===== config.mk =====
export PLATFORM = asap7
export DESIGN_NAME = mul_sign_acc
export DESIGN_NICKNAME = d
export VERILOG_FILES = /design/src/rtl/mul_sign_acc_pkg.sv /design/src/rtl/mul_sign_acc_mag.sv /design/src/rtl/mul_sign_acc.sv
export SDC_FILE = /design/constraint.sdc
export NUM_CORES = 1
export LEC_CHECK = 0
export ABC_AREA = 1
export BUFFER_PORTS_ARGS = -buffer_cell BUFx3_ASAP7_75t_R
export CORE_UTILIZATION = 41
export CORNER = WC
export DETAILED_ROUTE_END_ITERATION = 10
export HOLD_SLACK_MARGIN = 12.0
export SYNTH_ARGS = -nofsm -noshare
export SYNTH_HDL_FRONTEND = slang
export SYNTH_SLANG_ARGS = --single-unit

===== constraint.sdc =====
# times in ps, capacitances in fF
create_clock -name clk -period 705 [get_ports clk]
set_input_delay 70.5 -clock clk [delete_from_list [all_inputs] [get_ports clk]]
set_output_delay 70.5 -clock clk [all_outputs]
set_load 2 [all_outputs]

===== src/rtl/mul_sign_acc_pkg.sv =====
// Shared defaults and configuration rule for the signed product accumulator.
package mul_sign_acc_pkg;

    localparam int DW_DEF    = 8;
    localparam int KLEN_DEF  = 25;
    localparam int ACC_W_DEF = 24;

    // Accumulator must hold KLEN full-scale products plus a sign bit without wrapping.
    function automatic bit acc_w_ok(input int dw, input int klen, input int acc_w);
        return (acc_w >= 2 * dw + $clog2(klen) + 1) && (klen >= 2) && (klen <= 256);
    endfunction

    localparam bit ACC_W_DEF_OK = acc_w_ok(DW_DEF, KLEN_DEF, ACC_W_DEF);

endpackage


===== src/rtl/mul_sign_acc_mag.sv =====
// Restores two's complement from an unsigned product magnitude and a sign flag.
// Latency: combinational. Backpressure: none.
module mag_to_twos #(
    parameter int DW    = 8,
    parameter int ACC_W = 24
) (
    input  logic [2*DW-1:0]         mag,
    input  logic                    sign,
    output logic signed [ACC_W-1:0] term
);

    logic signed [ACC_W-1:0] zext;

    always_comb begin
        zext = '0;
        zext[2*DW-1:0] = mag;
        term = sign ? -zext : zext;
    end

endmodule


===== src/rtl/mul_sign_acc.sv =====
// Sign-restores PE products and sums KLEN of them into one signed result.
// Latency: final term at edge t -> out_valid in cycle t+1.
// Backpressure: one-entry output register; a sum completing into a full, unready register is dropped and sets sticky ovf.
module mul_sign_acc
    import mul_sign_acc_pkg::*;
#(
    parameter int DW    = DW_DEF,
    parameter int KLEN  = KLEN_DEF,
    parameter int ACC_W = ACC_W_DEF
) (
    input  logic                      clk,
    input  logic                      rst,
    input  logic [2*DW-1:0]           mul_result,
    input  logic                      result_flag,
    input  logic                      signal_flag,
    input  logic                      flush,
    output logic signed [ACC_W-1:0]   out_data,
    output logic                      out_valid,
    input  logic                      out_ready,
    output logic [$clog2(KLEN)-1:0]   term_cnt,
    output logic                      ovf
);

    localparam int CW = $clog2(KLEN);
    localparam logic [CW-1:0] LAST = CW'(KLEN - 1);

    logic signed [ACC_W-1:0] term;
    logic signed [ACC_W-1:0] acc;
    logic signed [ACC_W-1:0] sum;
    logic                    take;
    logic                    done;

    mag_to_twos #(
        .DW    (DW),
        .ACC_W (ACC_W)
    ) u_mag_to_twos (
        .mag  (mul_result),
        .sign (signal_flag),
        .term (term)
    );

    always_comb begin
        take = result_flag && !flush;
        done = take && (term_cnt == LAST);
        sum  = ((term_cnt == '0) ? '0 : acc) + term;
    end

    always_ff @(posedge clk) begin
        if (rst) begin
            acc       <= '0;
            term_cnt  <= '0;
            out_data  <= '0;
            out_valid <= 1'b0;
            ovf       <= 1'b0;
        end else begin
            if (flush || done) begin
                acc      <= '0;
                term_cnt <= '0;
            end else if (take) begin
                acc      <= sum;
                term_cnt <= term_cnt + CW'(1);
            end

            // Accept-and-reload in the same cycle keeps the register streaming without loss.
            if (done) begin
                if (!out_valid || out_ready) begin
                    out_data  <= sum;
                    out_valid <= 1'b1;
                end else begin
                    ovf <= 1'b1;
                end
            end else if (out_valid && out_ready) begin
                out_valid <= 1'b0;
            end
        end
    end

endmodule


Yosys cells after proc, flatten, opt, wreduce, memory -nomap -nowiden
Cells that the tools add are included.
{ "totals": {"regBits": 55, "inputBits": 22} }
{ "op_classes": {"add_sub_neg": 3, "n_eq_ne": 2, "mux": 5, "n_bitwise": 1, "reduce_logical": 13} }
{ "ops": {"columns": ["cell", "n"], "rows": [
  ["2-to-1 mux 24 bit", 2],
  ["adder 24 bit", 1],
  ["negation 16 -> 24 bit", 1],
  ["AND reduction 2 bit", 3],
  ["adder 5 x 1 -> 5 bit, second input constant", 1],
  ["== test 5 bit, second input constant", 1],
  ["logical NOT 5 bit", 1],
  ["logical AND 1 bit", 3],
  ["2-to-1 mux 1 bit", 3],
  ["logical NOT 1 bit", 2],
  ["logical OR 1 bit", 2],
  ["inequality test 2 x 1 -> 1 bit, second input constant", 1],
  ["nonzero test 2 bit", 1],
  ["OR reduction 2 bit", 1],
  ["NOT 1 bit", 1]
]} }

Depth between registers and ports, before layout
{ "logic_depth": {"ltp_word": 5, "depth_mapped": 19} }

By module
Synthesis repeated with hierarchy kept, for this count alone.
{ "unflattened": {"cells_unflattened": 680, "area_unflattened_um2": 75.597} }
{ "modules_own_cells": {"columns": ["module", "n_inst", "cells_each", "area_per_inst_um2"], "rows": [
  ["mul_sign_acc", 1, 602, 67.724],
  ["mag_to_twos", 1, 78, 7.873]
]} }

Worst setup path before layout
Ideal clock, no wire load.
{ "synth_timing": {"path_type": "register to register", "startpoint": "register term_cnt[4]", "endpoint": "register out_data[16]", "setup_ps": 29.9, "arrival_ps": 629.8, "t_required_ps": 675.1, "path_slack_ps": 45.3, "path_stages_with_launch": 19, "n_path_buf": 1, "synth_period_minus_slack_ps": 659.7, "path_cell_list": "DFFHQNx1 -> AND2x2 -> INVx1 -> NOR2x2 -> BUFx3 -> OR3x1 -> INVx1 -> FAx1 -> INVx1 -> NAND2x1 -> AOI21x1 -> NAND2x1 -> NOR2x1 -> INVx1 -> AOI21x1 -> AOI21x1 -> OAI21x1 -> XNOR2x1 -> AOI21x1"} }
{ "synth_via": {"elab_chain_cells": 3} }
{ "synth_lines": {"columns": ["item", "line", "rtl"], "rows": [
  ["start: declaration", "mul_sign_acc.sv:20", "output logic [$clog2(KLEN)-1:0] term_cnt,"],
  ["start signal: assignment", "mul_sign_acc.sv:61", "term_cnt <= term_cnt + CW'(1);"],
  ["logical NOT 5 bit / == test 5 bit (equally long branches)", "mul_sign_acc.sv:45, mul_sign_acc.sv:44", null],
  ["2-to-1 mux 24 bit / logical AND 1 bit (equally long branches)", "mul_sign_acc.sv:45, mul_sign_acc.sv:44", null],
  ["adder 24 bit / AND reduction 2 bit (equally long branches)", null, null],
  ["end signal: assignment", "mul_sign_acc.sv:67", "out_data <= sum;"],
  ["end: declaration", "mul_sign_acc.sv:17", "output logic signed [ACC_W-1:0] out_data,"]
]} }
Several ways; a longest one is shown, not always the timed one.
A chain may end at the register's enable or synchronous reset.

Worst setup path in the final report
{ "layout_timing": {"startpoint": "register term_cnt[3]", "endpoint": "register out_data[20]"} }
The elaborated chain is that of the path after synthesis.

==> results.sh <==
export IMPL_status="finished, final reports clean"
export IMPL_insertedDiodeCount=0
export IMPL_hold_worst_slack_ps=29.94
export IMPL_reg2reg_depth=18
export IMPL_cts_buffers=5
export IMPL_drt_iter0_drc=49
export IMPL_yosysMostFrequentCell="INVx1"
export IMPL_cts_resized=0
export IMPL_hold_path_class="in2reg"
export IMPL_clock_latency_ps=86
export IMPL_ir_worst_vdd_uv=893.9
export IMPL_die_w_um=15.48
export IMPL_drtPass1Iterations=4
export IMPL_start_util=0.4188
export IMPL_final_nets=749
export IMPL_seq_area_frac_synth=0.2153
export IMPL_ant_nets=0
export IMPL_grt_max_degree=31
export IMPL_num_io_pins=53
export IMPL_crit_required_ps=769
export IMPL_relSlewSlack=0.1802
export IMPL_cp_max_fo=7
export IMPL_grt_pass1_vias=5127
export IMPL_grt_util_all_layers=0.07522
export IMPL_path_cells="AND2x2 > INVx1 > NOR2x2 > OR3x1 > INVx1 > FAx1 > INVx1 > NAND2x1 > AOI21x1 > NAND2x1 > NOR2x1 > INVx1 > AOI21x1 > AOI21x1 > NOR2x1 > OAI21x1 > NAND2x1 > AOI21x1"
export IMPL_clk_pin_slew_ps=45
export IMPL_drive_above_1_share=0.2187
export IMPL_synth_top_area_cell="DFFHQNx1"
export IMPL_overflow=0
export IMPL_routed_wl_m4_um=61
export IMPL_ys_seq_elements=55
export IMPL_die_y_um=15.48
export IMPL_wl_per_cell_um=1.762
export IMPL_finalNonFillerCells=825
export IMPL_p_leak_nw=1036
export IMPL_gp_congestion=0.5634
export IMPL_syn_area_um2=74.50
export IMPL_worst_r2r_endpoint="out_data[20]$_SDFFE_PP0P_"
export IMPL_routed_wl_um=1454
export IMPL_syn_avg_cell_area_um2=0.1099
export IMPL_synthTopCellsByCount="130 x INVx1, 91 x NOR2x1, 89 x AOI21x1"
export IMPL_dpl_cell_count=817
export IMPL_grt_pass1_wl_um=2416
export IMPL_drc_errors=0
export IMPL_ys_types=28
export IMPL_cts_max_path_buffers=2
export IMPL_hold_violations=0
export IMPL_vias=5249
export IMPL_crit_type="reg2reg"
export IMPL_finalSetupTns_ps=0
export IMPL_synth_flop_cell="DFFHQNx1"
export IMPL_cts_max_level=2
export IMPL_max_freq_mhz=1511
export IMPL_rsz0062_at_grt="no"
export IMPL_synth_top_area_frac=0.2153
export IMPL_portBuffers=52
export IMPL_dp_hpwl_um=1233
export IMPL_wl_m3_um=773
export IMPL_power_mw=0.1592
export IMPL_arrival_ps=725
export IMPL_post_route_period_util=0.9387
export IMPL_endpoint="out_data[20]$_SDFFE_PP0P_"
export IMPL_tightest_slew_ps=262.3
export IMPL_crit_slowest_cell="DFFHQNx1"
export IMPL_worstReg2RegStart="term_cnt[3]$_SDFFE_PP0P_"
export IMPL_root_buffer="BUFx4"
export IMPL_clock_skew_ps=6.331
export IMPL_die_area_um2=239.6
export IMPL_postCtsSetupBuffers=0
export IMPL_startpoint="term_cnt[3]$_SDFFE_PP0P_"
export IMPL_area_growth_pct=9.726
export IMPL_finalSetupViolCount=0
export IMPL_dp_worst_setup_slack_ps=24.15
export IMPL_period_minus_slack_ps=661.8
export IMPL_cts_tree="built"
export IMPL_drt_m2_wl_um=572
export IMPL_vias_per_cell=6.362
export IMPL_num_rows=49
export IMPL_async_reset_ff_frac=0
export IMPL_finalWorstSetupSlack_ps=43.20
export IMPL_max_stage_delay_ps=93
export IMPL_rrSetupSlack_ps=43
export IMPL_clock_sinks=55
export IMPL_cts_hold_buf=0
export IMPL_synth_area_leaders="DFFHQNx1 22%, AOI21x1 14%, NOR2x1 11%, INVx1 7.6%, AO21x1 7.5%"
export IMPL_drv_slew=0
export IMPL_syn_inst=678
export IMPL_max_cap_violations=0
export IMPL_core_um2=177.9
export IMPL_crit_path_start_kind="flop"
export IMPL_syn_num_nets=701
export IMPL_yosysWarningCount=1
export IMPL_cp_end_kind="flop"
export IMPL_p_per_area_nw_per_um2=1947
-- placed cells by master, fill, tap and decap left out --
cell type / n
AND2x2: 23
AND2x4: 1
AND3x1: 13
AND4x1: 1
AO21x1: 64
AOI21x1: 89
BUFx2: 7
BUFx3: 53
BUFx4: 5
BUFx6f: 1
DFFHQNx1: 55
FAx1: 1
INVx1: 130
INVx2: 5
INVx3: 2
MAJx2: 2
NAND2x1: 52
NAND2x2: 7
NAND3x1: 16
NAND3x2: 1
NOR2x1: 91
NOR2x2: 13
NOR3x1: 2
OA21x2: 3
OAI21x1: 48
OR2x2: 1
OR3x1: 2
XNOR2x1: 4
XNOR2x2: 7
XOR2x2: 28
-- flip-flops by register name, indices dropped and copies added (netlist names) --
name	cells
acc	24
out_data	24
term_cnt	5
out_valid	1
ovf	1
-- metal layers --
metal	vias up	share of wire	global-route usage
M3	142	0.53	0.1643
M1	2207	-	-
M4	45	0.042	0.01315
M6	0	0	0
M2	2855	0.39	0.1660
M7	-	0	0
M5	0	0.032	0.01822
-- stage by stage --
| step | util | instance area [µm²] |
|---|---|---|
| final | 0.4596 | 81.75 |
| after global placement | 0.4555 | 81.02 |
| after global routing | 0.4596 | 81.75 |
| after detailed placement | 0.4555 | 81.02 |
| after floorplan | - | 74.50 |
| after CTS | 0.4596 | 81.75 |
-- where the power goes --
part           switching, mW  total [mW]  internal, mW
registers           0.000901      0.0746        0.0736
clock network         0.0231      0.0353        0.0122
logic                 0.0303      0.0493        0.0181
total                 0.0543       0.159         0.104
-- final cells by class --
cell class | instances | area, µm²
multi-input cells | 469 | 50.93
clock buffers | 6 | 0.5832
fillers | 936 | 96.14
clock inverters | 2 | 0.1458
flip-flops and latches | 55 | 16.04
well taps | 98 | 2.858
repair buffers | 60 | 5.220
inverters | 135 | 5.978
-- worst min path at each step --
stage                              startpoint                   endpoint  slack (ps)  cells past startpoint
finish                              out_ready     out_valid$_SDFFE_PP0P_          30                      3
global route                        out_ready     out_valid$_SDFFE_PP0P_          28                      3
CTS                                 out_ready     out_valid$_SDFFE_PP0P_          28                      3
detailed placement  out_data[15]$_SDFFE_PP0P_  out_data[15]$_SDFFE_PP0P_          98                      2
global placement    out_data[17]$_SDFFE_PP0P_  out_data[17]$_SDFFE_PP0P_          98                      2
floorplan                                 rst  out_data[21]$_SDFFE_PP0P_          84                      2
-- cells by family (layout without fill, tap and decap cells) --
group,Yosys count,in the layout,share of synthesized area
xor gates and xnor gates,39,39,0.08474
and+or+nand+nor,223,223,0.2988
DFF,55,55,0.2153
adders and majority gates,3,3,0.006262
buffers and inverters,154,203,0.1012
AOI/OAI and AO/OA,204,204,0.2937
-- worst max-delay path, delay by kind of cell (launching register included) --
kind	cells	cell delay, ps
adders and majority gates	1	47
AOI/OAI and AO/OA	5	130
and+or+nand+nor	8	266
DFF	1	93
buffers and inverters	4	101
No activity file was read; power rests on OpenSTA's default activity.
